**src/rtl/mioc_top.sv**
```systemverilog
// ADAM memory/IO controller: Z80 IO-mapped memory-map and control registers,
// memory chip-select decode, DRAM RAS/MUX/CAS sequencing, 6801 DMA handshake and resets.
module mioc_top (
   input  logic B_PHI,
   input  logic PBRST_N,
   input  logic N_CVRST,
   input  logic BA15,
   input  logic BA14,
   input  logic BA13,
   input  logic BA7,
   input  logic BA6,
   input  logic BD0,
   input  logic BD1,
   input  logic BD2,
   input  logic BD3,
   input  logic N_BWR,
   input  logic IORQ_N,
   input  logic BMREQ_N,
   input  logic BRD_N,
   input  logic BRFSH_N,
   input  logic BM1_N,
   input  logic WAIT_N,
   input  logic BUSAK_N,
   input  logic DMA_N,
   input  logic OS3_N,
   output logic RA7,
   output logic BUSRQ_N,
   output logic SPINDIS_N,
   output logic NETRST_N,
   output logic AUXDECODE1_N,
   output logic RST_N,
   output logic CPRST_N,
   output logic AUXROMCS_N,
   output logic ADDRBUFEN_N,
   output logic BOOTROMCS_N,
   output logic EN245_N,
   output logic IS3_N,
   output logic MUX,
   output logic RAS_N,
   output logic CAS1_N,
   output logic CAS2_N
);

   typedef enum logic [1:0] {
      DMA_IDLE  = 2'd0,
      DMA_REQ   = 2'd1,
      DMA_GRANT = 2'd2
   } dma_state_t;

   logic [3:0] memmap_reg;
   logic [1:0] ctrl_reg;
   logic       rst_reg;
   logic       cprst_reg;
   logic       mux_reg;
   logic       mux_next;
   logic       os3_seen_reg;
   logic       os3_seen_next;
   dma_state_t dma_state_reg;
   dma_state_t dma_state_next;

   logic [3:0] bd;
   logic       io_wr;
   logic       bus_owned;
   logic       mem_active;
   logic       refresh;
   logic [1:0] ram_sel;
   logic [1:0] cas_n;
   logic       boot_sel;
   logic       aux_sel;
   logic       auxrom_sel;
   logic       os7_sel;
   logic       unused_bm1;

   assign unused_bm1 = BM1_N;
   assign bd         = {BD3, BD2, BD1, BD0};
   // Only ports with BA7=0 belong to this chip; BA6 picks memmap vs control.
   assign io_wr      = ~IORQ_N & ~N_BWR & ~BA7;

   always_ff @(posedge B_PHI) begin
      rst_reg   <= PBRST_N & N_CVRST;
      cprst_reg <= N_CVRST;
      if (!PBRST_N) begin
         memmap_reg    <= 4'b0000;
         ctrl_reg      <= 2'b11;
         mux_reg       <= 1'b0;
         os3_seen_reg  <= 1'b0;
         dma_state_reg <= DMA_IDLE;
      end else begin
         if (io_wr && BA6) begin
            memmap_reg <= bd;
         end
         if (io_wr && !BA6) begin
            ctrl_reg <= bd[1:0];
         end
         mux_reg       <= mux_next;
         os3_seen_reg  <= os3_seen_next;
         dma_state_reg <= dma_state_next;
      end
   end

   // While the 6801 owns the bus the Z80 address is not valid, so decode is gated off.
   assign bus_owned  = (dma_state_reg == DMA_GRANT);
   assign mem_active = ~BMREQ_N & BRFSH_N & ~bus_owned;
   assign refresh    = ~BMREQ_N & ~BRFSH_N;

   always_comb begin
      ram_sel    = 2'b00;
      boot_sel   = 1'b0;
      aux_sel    = 1'b0;
      auxrom_sel = 1'b0;
      os7_sel    = 1'b0;
      if (mem_active) begin
         if (!BA15) begin
            case (memmap_reg[1:0])
               2'b00: boot_sel = ~BRD_N;
               2'b01: ram_sel[0] = 1'b1;
               2'b10: aux_sel = 1'b1;
               2'b11: begin
                  if (!BA14 && !BA13) begin
                     os7_sel = 1'b1;
                  end else begin
                     ram_sel[0] = 1'b1;
                  end
               end
               default: ram_sel = 2'b00;
            endcase
         end else begin
            case (memmap_reg[3:2])
               2'b00: ram_sel[1] = 1'b1;
               2'b01: aux_sel = 1'b1;
               2'b10: auxrom_sel = ~BRD_N;
               2'b11: os7_sel = 1'b1;
               default: ram_sel = 2'b00;
            endcase
         end
      end
   end

   // MUX flips to column address one edge into a RAM access; WAIT stretches the phase.
   always_comb begin
      mux_next = mux_reg;
      if (WAIT_N) begin
         mux_next = |ram_sel;
      end
   end

   genvar gi;
   generate
      for (gi = 0; gi < 2; gi++) begin : g_cas
         assign cas_n[gi] = ~(ram_sel[gi] & mux_reg);
      end
   endgenerate

   always_comb begin
      dma_state_next = dma_state_reg;
      case (dma_state_reg)
         DMA_IDLE:  if (!DMA_N)   dma_state_next = DMA_REQ;
         DMA_REQ:   if (!BUSAK_N) dma_state_next = DMA_GRANT;
         DMA_GRANT: if (DMA_N)    dma_state_next = DMA_IDLE;
         default:   dma_state_next = DMA_IDLE;
      endcase
   end

   assign os3_seen_next = (dma_state_reg == DMA_GRANT) & (os3_seen_reg | ~OS3_N);

   assign RST_N        = rst_reg;
   assign CPRST_N      = cprst_reg;
   assign NETRST_N     = ctrl_reg[0] & rst_reg;
   assign SPINDIS_N    = ctrl_reg[1];
   assign BUSRQ_N      = (dma_state_reg == DMA_IDLE);
   assign ADDRBUFEN_N  = bus_owned;
   assign IS3_N        = ~(bus_owned & ~os3_seen_reg);
   assign MUX          = mux_reg;
   assign RA7          = mux_reg ? BA14 : BA7;
   assign RAS_N        = ~((|ram_sel) | refresh);
   assign CAS1_N       = cas_n[0];
   assign CAS2_N       = cas_n[1];
   assign BOOTROMCS_N  = ~boot_sel;
   assign AUXDECODE1_N = ~aux_sel;
   assign AUXROMCS_N   = ~auxrom_sel;
   assign EN245_N      = ~os7_sel;

endmodule

```
**config.mk**
```make
export PLATFORM = asap7
export DESIGN_NAME = mioc_top
export DESIGN_NICKNAME = d
export VERILOG_FILES = /design/src/rtl/mioc_top.sv
export SDC_FILE = /design/constraint.sdc
export NUM_CORES = 1
export LEC_CHECK = 0
export BUFFER_PORTS_ARGS = -buffer_cell BUFx2_ASAP7_75t_R
export CAP_MARGIN = 20
export CORE_UTILIZATION = 30
export CORNER = WC
export DETAILED_ROUTE_END_ITERATION = 10
export PLACE_DENSITY = 0.67
export SLEW_MARGIN = 15
export SYNTH_ARGS = -nofsm -noshare
export SYNTH_HDL_FRONTEND = slang
export SYNTH_SLANG_ARGS = --single-unit
```
**constraint.sdc**
```tcl
# times in ps, capacitances in fF
create_clock -name B_PHI -period 983 [get_ports B_PHI]
set_clock_uncertainty 15 [all_clocks]
set_input_delay 196.6 -clock B_PHI [delete_from_list [all_inputs] [get_ports B_PHI]]
set_output_delay 196.6 -clock B_PHI [all_outputs]
set_load 5 [all_outputs]
```
* After elaboration in Yosys (flattened, before gate mapping)
Cells that the tools add are included.
Word-level totals: flip-flop bits (word level) 12, input bits 22, output and inout bits 16, logic and storage cells 84
Operators by class: eq/ne operators 11, mux-type cells 25, bitwise operators 30, reduce and logical (&&, ||, !) cells 11
Operators by type and width (count):
- $mux 1 | 18
- $not 1->1 | 17
- $and 1x1->1 | 11
- $eq 2x2->1 const B | 5
- $mux 2 | 5
- $eq 2x1->1 const B | 3
- $logic_not 2->1 | 3
- $ne 2x2->1 const B | 3
- $pmux 2 s3 | 1
- $logic_and 1x1->1 | 3
- $logic_not 1->1 | 3
- $reduce_and 3->1 | 1
- $or 1x1->1 | 2
- $pmux 1 s2 | 1
- $reduce_or 2->1 | 1

* Depth between registers and ports, before layout
Gate-level depths: netlist (run 1).
depth in word-level cells 9, depth in mapped cells 6, gate-level depth less buffers 5

* Least setup slack after synthesis (run 1)
OpenSTA, ideal clock, no wires.
path kind input port to output port, start input port BA13, end output port RAS_N, arrival 376.0 ps, required time 771.4 ps, slack 395.4 ps, stages 4, path buffers 0, path through OR3x1 -> AO32x1 -> AO21x1 -> NAND2x1
On the way: longest elaborated chain between the ends 9
RTL lines:
- start: declaration | line 9 | input logic BA13,
- $logic_not 1->1 | line 119 | if (!BA14 && !BA13) begin
- $logic_and 1x1->1 | line 119
- $mux 1 | line 119
- $pmux 1 s2 | line 114 | case (memmap_reg[1:0])
- $mux 2 | line 113 | if (!BA15) begin
- $mux 2 | line 112 | if (mem_active) begin
- $reduce_or 2->1 | line 175 | assign RAS_N = ~((|ram_sel) | refresh);
- $or 1x1->1 | line 175
- $not 1->1 | line 175
- end: declaration | line 39 | output logic RAS_N,
No other way between the ends.

* Worst setup path in the final report (run 1)
start input port BA14, end output port RAS_N
On the way: longest elaborated chain between the ends 9
RTL lines:
- start: declaration | line 8 | input logic BA14,
- $logic_not 1->1 | line 119
- $logic_and 1x1->1 | line 119
- $mux 1 | line 119
- $pmux 1 s2 | line 114
- $mux 2 | line 113
- $mux 2 | line 112
- $reduce_or 2->1 | line 175
- $or 1x1->1 | line 175
- $not 1->1 | line 175
No other way between the ends.

==> results of run 1 <==
synth_stat cells, types with 2 or more instances:
cell	instances
OR3x1_ASAP7_75t_R	6
AO21x1_ASAP7_75t_R	6
NOR2x1_ASAP7_75t_R	4
OR5x1_ASAP7_75t_R	4
BUFx2_ASAP7_75t_R	6
OA211x2_ASAP7_75t_R	4
NAND2x1_ASAP7_75t_R	11
INVx1_ASAP7_75t_R	13
OR4x1_ASAP7_75t_R	2
DFFHQNx1_ASAP7_75t_R	12
AND2x2_ASAP7_75t_R	5
area by class of cell:
cell class | count | share of cell area
Clock buffer | 3 | 0.01680
Inverter | 15 | 0.05375
Multi-Input combinational cell | 50 | 0.3695
Sequential cell | 12 | 0.2688
Tap cell | 40 | 0.08959
Timing Repair Buffer | 36 | 0.2016
cell families (layout without fill, tap and decap cells):
group	count (synthesis)	count (layout)	synth area share
AND/OR/NAND/NOR	37	37	0.3688
flip-flops	12	12	0.3704
buffers and inverters	21	54	0.1204
AO/OA/AOI/OAI	13	13	0.1404
metrics by stage:
step                      setup WS [ps]  instances
after floorplan                   395.4         83
after global placement            346.7        153
after detailed placement          347.1        153
after CTS                         346.4        156
after global routing              335.1        156
final                             347.7        156
layer usage:
layer,up-vias,wire (microns)
M7,-,0
M6,0,0
M5,0,16
M4,23,23
M3,47,75
M2,370,71
M1,341,-
worst paths after layout:
path / endpoint / slack (ps) / start
hold / removal: dma_state_reg[0] / 80 / dma_state_reg[1]
setup / recovery: RAS_N / 348 / BA14
hold reg to reg: dma_state_reg[0] / 80 / dma_state_reg[1]
setup reg to reg: MUX / 670 / memmap_reg[3]
critical path, delay by kind of cell:
family	cells	cell delay, ps
AO/OA/AOI/OAI	2	91
AND/OR/NAND/NOR	2	68
buffers and inverters	2	67
where the power goes:
group	switching [mW]	internal [mW]	leakage, nW
clock network	0.00318	0.00244	2.83
logic	0.00295	0.00256	113
registers	0.000469	0.0119	33.7
==> reports/results.md, run 1 <==
• 0 — Setup violations, final
• 4 — flip-flop count of the largest register after layout
• output port — Setup crit end kind
• 159 microns — placed wire-length estimate after detailed placement
• DFFHQNx1_ASAP7_75t_R — cell type contributing the most total cell area after synthesis
• 12 — number of synthesized register bits
• 169 — number of fillers in the final layout
• 1 — number of H-tree levels
• BUFx2 > OR3x1 > AO32x1 > AO21x1 > NAND2x1 > BUFx2 — cell-by-cell listing of the critical path
• 0.6463 — ratio of final minimum period to clock period
• DFFHQNx1_ASAP7_75t_R — top flip-flop cell by instance count after synthesis
• 36 — number of buffer cells added on primary ports
• 38 — Top-Level Pins
• 56 ps — Critical Path Max Stage Delay
• 0 — async set-or-reset flop fraction in the synthesized netlist
• 37.81% — layout overhead on the synthesized area
• 0 — grt total ovfl
• 424 ps — endpoint arrival time on the critical path
• 635.3 ps — minimum period implied by the final worst setup slack
• 798 — number of global-route vias before repair
• 30.03 sq um — area of the core
• 149.5 nW — static leakage
• M2 — most crowded layer after global routing
• 0.02261 — global routing M4 resource utilization
• 0 — ant diodes
• 0 — endpoints failing hold
• finished, final reports clean — status
• 0.1138 sq um — average footprint of a synthesized cell
• 781 — number of vias after detailed routing
• 7.611 microns — die width
• 186 microns — Detailed Route WL
• 1 — YS warnings
• 23.63 uW — Pwr Total
• 0.0007754 V — worst vdd ir
• reg2reg — worst hold-check path type
• BUFx2_ASAP7_75t_R (39), INVx1_ASAP7_75t_R (13), DFFHQNx1_ASAP7_75t_R (12) — leading cell types in the layout, fill and taps excluded
• 4 — FF-to-FF path depth
• input pin — Critical Path Source Type
• 13.02 sq um — post-route design area
• 29 ps — clock-pin slew on the worst setup and hold paths
• 57.93 sq um — overall die area
• 12.80 sq um — post-placement cell area
• in2out — category of the critical setup timing path
• 0 — reported max-cap violation count
• 99.95 ps — slew at the pin closest to its max-slew limit
• 299 microns — wire length of the first global-routing pass
• 4.811 sq um — multi-input logic area
• 0.4569 — share of post-route cells with drive strength above 1
• 7.611 microns — overall die height
• 0 — antenna-violating nets left
• 80.15 ps — worst hold slack across all endpoints
• 1815 nW/um^2 — cell area power density
• 771 ps — required time of the worst setup path
• 0.6877 — worst slew slack as a fraction of its limit
• 0.4872 — Final Wtd Congestion
• done — TritonCTS clock tree
• 0 — number of DRC violations after detailed routing
• 140 — layout net count
• BUFx2_ASAP7_75t_R — clock tree root buffer cell
• AO32x1_ASAP7_75t_R — slowest stage cell on the critical path
• 12 — total clock sinks
• 10 — drt initial violations
• 0.3704 — top cell type's share of synthesized area
• 58 ps — clock latency on the worst-skew pair
• 2 — clock buffer depth
• 0 — Final Slew Violations
• 3 — number of buffers created by CTS
• 0 — hold buffer count at cts
• 2 — number of iterations in the first detailed-routing pass
• BUFx2_ASAP7_75t_R — Crit path top cell by count
• 105 — number of nets in the synthesized netlist
• 0.3704 — sequential area share after synthesis
• 0 — Post-CTS Setup Inserts
• 3 — largest fanout of any net on the critical path
• 1 — worst hold path stage count
• 0.3146 — effective utilization at floorplan
• no — unrepaired setup endpoints after global routing
• 0.03968 — global routing usage summed across all routing layers
• 20 — num rows
• 12 — largest net degree at the start of global routing
• 0 ps — Total Negative Setup Slacks
• 0.06569 — global-route M3 utilization
• 9.448 sq um — area of the mapped netlist
• 5.006 — vias per cell
• 0.08253 — M2 routing resource usage after global routing
• 1574 MHz — f_max
• DFFHQNx1_ASAP7_75t_R (37%), NAND2x1_ASAP7_75t_R (10%), INVx1_ASAP7_75t_R (6.0%), AO21x1_ASAP7_75t_R (5.6%), OR3x1_ASAP7_75t_R (5.6%) — Synth area leaders
• 83 — Post-Syn Instances
• 21 — Netlist cell types
• 0.4335 — Util after Layout
• 0 — number of gates resized after CTS
• BUFx2_ASAP7_75t_R — most frequent standard cell in the layout excluding fill and tap cells
• 1.192 microns — average detailed-routed wire length per instance
• 3.499 sq um — flip-flop and latch area
Power figures use the tool's default switching activity.
==> run 2: changes to the inputs <==
--- a/config.mk
+++ b/config.mk
@@ -5,12 +5,13 @@
 export SDC_FILE = /design/constraint.sdc
 export NUM_CORES = 1
 export LEC_CHECK = 0
+export ABC_AREA = 1
 export BUFFER_PORTS_ARGS = -buffer_cell BUFx2_ASAP7_75t_R
 export CAP_MARGIN = 20
 export CORE_UTILIZATION = 30
 export CORNER = WC
 export DETAILED_ROUTE_END_ITERATION = 10
-export PLACE_DENSITY = 0.67
+export PLACE_DENSITY = 0.65
 export SLEW_MARGIN = 15
 export SYNTH_ARGS = -nofsm -noshare
 export SYNTH_HDL_FRONTEND = slang
==> constraint.sdc (replaced) <==
# times in ps, capacitances in fF
create_clock -name B_PHI -period 610 [get_ports B_PHI]
set_clock_uncertainty 15 [all_clocks]
set_input_delay 122 -clock B_PHI [delete_from_list [all_inputs] [get_ports B_PHI]]
set_output_delay 122 -clock B_PHI [all_outputs]
set_load 5 [all_outputs]
==> run 2 against run 1 <==
Non-clock buffer count unchanged. Routed wire length up 16%. Register-to-register slack worse by 340 ps. Highest routed layer unchanged.
==> reports/results.md, run 2 <==
• 0 — number of gates resized after CTS
• 162.5 nW — static leakage
• BUFx2_ASAP7_75t_R (39), DFFHQNx1_ASAP7_75t_R (12), INVx1_ASAP7_75t_R (12) — leading cell types in the layout, fill and taps excluded
• flop — Critical Path Source Type
• 0.3121 — sequential area share after synthesis
• MUX — worst reg2reg endpoint
• 1 — worst hold path stage count
• no — unrepaired setup endpoints after global routing
• 0 — grt total ovfl
• 2021 MHz — f_max
• 0 — async set-or-reset flop fraction in the synthesized netlist
• 151.9 ps — pre-CTS setup slack
• 0 — Post-CTS Setup Inserts
• 908 — number of global-route vias before repair
• 12 — total clock sinks
• 13 — largest net degree at the start of global routing
• 0.08156 — global-route M3 utilization
• 36 — number of buffer cells added on primary ports
• 2 — clock buffer depth
• DFFHQNx1_ASAP7_75t_R — cell type contributing the most total cell area after synthesis
• 0 — drt initial violations
• 114 — number of nets in the synthesized netlist
• 0.04254 — global routing usage summed across all routing layers
• 189.5 microns — placed wire-length estimate after detailed placement
• 0 — hold buffer count at cts
• 197 — number of fillers in the final layout
• 0.3121 — effective utilization at floorplan
• 0 — number of DRC violations after detailed routing
• 3 — number of buffers created by CTS
• BUFx2_ASAP7_75t_R — clock tree root buffer cell
• 58 ps — clock latency on the worst-skew pair
• 0.8111 — ratio of final minimum period to clock period
• 22 — Netlist cell types
• 12 — number of synthesized register bits
• 22 — num rows
• 0 — reported max-cap violation count
• 0 ps — Total Negative Setup Slacks
• 38 — Top-Level Pins
• 0.4729 — Final Wtd Congestion
• dma_state_reg[1] — reg-to-reg critical path startpoint
• 33.68% — layout overhead on the synthesized area
• 0.009988 — global routing M4 resource utilization
• 2679 nW/um^2 — cell area power density
• 0 — Setup violations, final
• done — TritonCTS clock tree
• 329 ps — register-to-register setup slack
• 183.3 ps — slew at the pin closest to its max-slew limit
• N_CVRST — worst hold path startpoint
• 8.113 microns — die width
• 1 — number of iterations in the first detailed-routing pass
• 1 — YS warnings
• 5 — largest fanout of any net on the critical path
• 880 — number of vias after detailed routing
• 152 — layout net count
• 1.256 microns — average detailed-routed wire length per instance
• 0.0005546 V — worst vdd ir
• 5.116 — vias per cell
• 0.3121 — top cell type's share of synthesized area
• 367 microns — wire length of the first global-routing pass
• dma_state_reg[1] — CP Launch Point
• 31 ps — clock-pin slew on the worst setup and hold paths
• in2reg — worst hold-check path type
• finished, final reports clean — status
• RAS_N — critical path endpoint
• DFFHQNx1_ASAP7_75t_R (12), INVx1_ASAP7_75t_R (12), AO21x1_ASAP7_75t_R (9), OR3x1_ASAP7_75t_R (9), NAND3x1_ASAP7_75t_R (8) — top cell types by occurrence after synthesis
• 3.499 sq um — flip-flop and latch area
• 0 — Final Slew Violations
• M2 — most crowded layer after global routing
• 216 microns — Detailed Route WL
• 1 — number of H-tree levels
• 473 ps — required time of the worst setup path
• 494.8 ps — minimum period implied by the final worst setup slack
• 0.08226 — M2 routing resource usage after global routing
• 35.93 sq um — area of the core
• 358 ps — endpoint arrival time on the critical path
• 0.4141 — share of post-route cells with drive strength above 1
• 4 — flip-flop count of the largest register after layout
• output port — Setup crit end kind
• BUFx2_ASAP7_75t_R — most frequent standard cell in the layout excluding fill and tap cells
• 115.2 ps — final worst-path setup slack
• 0.1219 sq um — average footprint of a synthesized cell
• 8.113 microns — overall die height
• 0.4273 — worst slew slack as a fraction of its limit
• 65.82 sq um — overall die area
• DFFHQNx1_ASAP7_75t_R — top flip-flop cell by instance count after synthesis
• 92 — Post-Syn Instances
• 11.21 sq um — area of the mapped netlist
• 4 — FF-to-FF path depth
• DFFHQNx1_ASAP7_75t_R (31%), NAND3x1_ASAP7_75t_R (11%), AOI21x1_ASAP7_75t_R (7.3%), AO21x1_ASAP7_75t_R (7.0%), OR3x1_ASAP7_75t_R (7.0%) — Synth area leaders
• 0 — endpoints failing hold
• 0 — antenna-violating nets left
• 6.459 sq um — multi-input logic area
• reg2out — category of the critical setup timing path
• 0 — ant diodes
-- run 2: final cells by class --
type | count | share of cell area
tap | 44 | 0.08560
inverter | 18 | 0.06031
sequential | 12 | 0.2335
timing repair buffer | 36 | 0.1751
clock buffer | 3 | 0.01459
multi-input combinational | 59 | 0.4309
-- run 2: logic make-up (layout without fill, tap and decap cells) --
kind of cell / count (synthesis) / count (layout) / share of synthesized area
AND/OR/NAND/NOR: 38 / 38 / 0.3758
buffers and inverters: 21 / 57 / 0.1118
flip-flops: 12 / 12 / 0.3121
AO/OA/AOI/OAI: 21 / 21 / 0.2003
-- run 2: where the power goes --
group	internal, mW	switching, mW
Sequential	0.0191	0.000706
Combinational	0.00455	0.00637
Clock	0.00394	0.00535
-- run 2: worst max-delay path, stage by stage, from the launching register on --
cell,delay (ps)
DFFHQNx1_ASAP7_75t_R,121
INVx3_ASAP7_75t_R,22
AOI211x1_ASAP7_75t_R,42
OAI21x1_ASAP7_75t_R,37
AND2x4_ASAP7_75t_R,36
BUFx2_ASAP7_75t_R,40
-- run 2: metal layers --
metal	up-vias	routed length (microns)
M4	23	14
M5	0	23
M2	435	80
M6	0	0
M1	371	-
M3	51	98
M7	-	0
-- run 2: worst min-delay path by stage --
stage | endpoint | slack, ps
6_report | CPRST_N | 50
5_1_grt | CPRST_N | 46
4_1_cts | CPRST_N | 49
3_5_place_dp | ctrl_reg[1] | 82
3_3_place_gp | ctrl_reg[1] | 80
2_1_floorplan | ctrl_reg[1] | 77
-- run 2: metrics by stage --
stage | area [sq um] | hold slack [ps] | instances | power (mW) | utilization
after global placement | 14.77 | 79.65 | 169 | 0.03144 | 0.4111
after detailed placement | 14.77 | 81.54 | 169 | 0.03159 | 0.4111
after global routing | 14.99 | 46.23 | 172 | 0.04154 | 0.4172
after CTS | 14.99 | 48.77 | 172 | 0.04051 | 0.4172
after floorplan | 11.21 | 77.06 | 92 | 0.02799 | -
final | 14.99 | 50.47 | 172 | 0.04015 | 0.4172
==> run 3: changes to the inputs <==
--- a/config.mk
+++ b/config.mk
@@ -11,7 +11,7 @@
 export CORE_UTILIZATION = 30
 export CORNER = WC
 export DETAILED_ROUTE_END_ITERATION = 10
-export PLACE_DENSITY = 0.65
+export PLACE_DENSITY = 0.67
 export SLEW_MARGIN = 15
 export SYNTH_ARGS = -nofsm -noshare
 export SYNTH_HDL_FRONTEND = slang
==> constraint.sdc (replaced) <==
# times in ps, capacitances in fF
create_clock -name B_PHI -period 410 [get_ports B_PHI]
set_clock_uncertainty 15 [all_clocks]
set_input_delay 82 -clock B_PHI [delete_from_list [all_inputs] [get_ports B_PHI]]
set_output_delay 82 -clock B_PHI [all_outputs]
set_load 5 [all_outputs]
==> run 3 against run 2 <==
The run now ends with negative setup slack unresolved. Routed wire length rose by 3.7%. Core utilization rose by 3.6 points. First-iteration DRC count rose by 3. Flip-flop and latch count did not move. Worst hold slack got worse by 45 ps. Die area did not move. Count of clock-buffer cells in the layout rose by 1. Total power rose by 65%. Register-to-register slack got worse by 200 ps. Critical endpoint is now CAS1_N. Largest power group unchanged.
==> reports/results.md, run 3 (synthesis gave the netlist of run 2 again) <==
• 14.84 sq um — post-placement cell area
• 35.93 sq um — area of the core
• 16.29 sq um — post-route design area
• BUFx2_ASAP7_75t_R — clock tree root buffer cell
• 65.82 sq um — overall die area
• 0.0008009 V — worst vdd ir
• 1,010 — number of global-route vias before repair
• NOR2x1 > AOI21x1 > INVx1 > OR3x1 > BUFx3 — cell-by-cell listing of the critical path
• 0.278 — fraction of power consumed by combinational cells
• 0.441 — proportion of power drawn by flip-flops and latches
• done — TritonCTS clock tree
• 0.3121 — effective utilization at floorplan
• 2 — number of iterations in the first detailed-routing pass
• 391 microns — wire length of the first global-routing pass
• in2reg — worst hold-check path type
• 38 — Top-Level Pins
• 0.4502 — worst slew slack as a fraction of its limit
• 59 ps — clock latency on the worst-skew pair
• 1.211 microns — average detailed-routed wire length per instance
• 0.4816 — Final Wtd Congestion
• 5.375 ps — worst hold slack across all endpoints
• 0.280 — Clk network pwr share
• 197 — number of fillers in the final layout
• 1 — Setup violations, final
• 4058 nW/um^2 — cell area power density
• 4 — flip-flop count of the largest register after layout
• flop — Critical Path Source Type
• 3.499 sq um — flip-flop and latch area
• 32.24 ps — pre-CTS setup slack
• 45.78 uW — internal power summed over all cells
• BUFx2_ASAP7_75t_R — most frequent standard cell in the layout excluding fill and tap cells
• 0 — endpoints failing hold
• 3 — number of buffers created by CTS
• 4 — largest fanout of any net on the critical path
• 0 — reported max-cap violation count
• 4.951 — vias per cell
• -2.832 ps — Total Negative Setup Slacks
• 8.113 microns — overall die height
• 45.25% — layout overhead on the synthesized area
• 12 — total clock sinks
• 170 — placed cell count
• 0 — Final Slew Violations
• 0.04510 — global routing usage summed across all routing layers
• 36 — number of buffer cells added on primary ports
• 66.09 uW — Pwr Total
• 412.8 ps — minimum period implied by the final worst setup slack
• 916 — number of vias after detailed routing
• finished with violations — status
• 3 — drt initial violations
• output port — Setup crit end kind
• DFFHQNx1_ASAP7_75t_R — slowest stage cell on the critical path
• 0.4681 — share of post-route cells with drive strength above 1
• 20.12 uW — NetSw
• 0.3044 — Net Sw Frac
• reg2out — category of the critical setup timing path
• 2 — clock buffer depth
• 164 — layout net count
• 0 — ant diodes
• 8.113 microns — die width
• 224 microns — Detailed Route WL
• yes — unrepaired setup endpoints after global routing
• 1 — number of H-tree levels
• 0.4533 — Util after Layout
• 2 — critical path buffer and inverter count
• 38 ps — clock-pin slew on the worst setup and hold paths
• 175.9 ps — slew at the pin closest to its max-slew limit
• 0 — grt total ovfl
• 313 ps — required time of the worst setup path
• 1.007 — ratio of final minimum period to clock period
• 2422 MHz — f_max
• 22 — num rows
• -2.832 ps — final worst-path setup slack
• 13 — largest net degree at the start of global routing
• 194.8 nW — static leakage
• 194.9 microns — placed wire-length estimate after detailed placement
• flip-flops — kind of cell with the highest combined delay on the critical path
• 185 — number of cells in the finished layout apart from fillers
• 0 — hold buffer count at cts
• negative setup slack — violated checks
• 100 ps — Critical Path Max Stage Delay
• 6.459 sq um — multi-input logic area
• 0 — number of DRC violations after detailed routing
• 0 — antenna-violating nets left
• BUFx2_ASAP7_75t_R (38), DFFHQNx1_ASAP7_75t_R (12), INVx1_ASAP7_75t_R (12) — leading cell types in the layout, fill and taps excluded
• 127 ps — register-to-register setup slack
• 316 ps — endpoint arrival time on the critical path
-- run 3: path summary, 6_finish.rpt --
| path | end | cells past startpoint | from |
|---|---|---|---|
| max | CAS1_N | 5 | memmap_reg[1] |
| min | CPRST_N | 1 | N_CVRST |
| max reg2reg | dma_state_reg[0] | 5 | dma_state_reg[1] |
| min reg2reg | ctrl_reg[1] | 2 | ctrl_reg[1] |
-- run 3: power by group through the flow --
| stage | clock [mW] | sequential (mW) | combinational [mW] |
|---|---|---|---|
| after global placement | 0 | 0.0303 | 0.0165 |
| after CTS | 0.0185 | 0.0292 | 0.0181 |
| after global routing | 0.0195 | 0.0292 | 0.0192 |
| after floorplan | 0 | 0.0303 | 0.0112 |
| after detailed placement | 0 | 0.0303 | 0.0167 |
| final | 0.0185 | 0.0292 | 0.0184 |
-- run 3: timing repair --
action | in CTS | in global routing
setup buffers | 10 | 1
endpoints found under the hold margin | 0 | 0
gates resized for setup | 5 | 7
pin swaps | 4 | 5
setup endpoints to repair | 6 | 8
-- run 3: routing by layer --
metal  routed length, microns  GRT usage  vias to the layer above
M4                         17    0.01748                       21
M5                         19    0.02621                        0
M1                          -          -                      396
M7                          0          0                        -
M6                          0          0                        0
M2                         87    0.08483                      448
M3                        101    0.09266                       51
-- run 3: area by class of cell --
| cell class | count | area share |
|---|---|---|
| Multi-Input combinational cell | 59 | 0.3966 |
| Timing Repair Buffer | 48 | 0.2337 |
| Sequential cell | 12 | 0.2149 |
| Tap cell | 44 | 0.07878 |
| Inverter | 18 | 0.05551 |
| Clock buffer | 4 | 0.02059 |
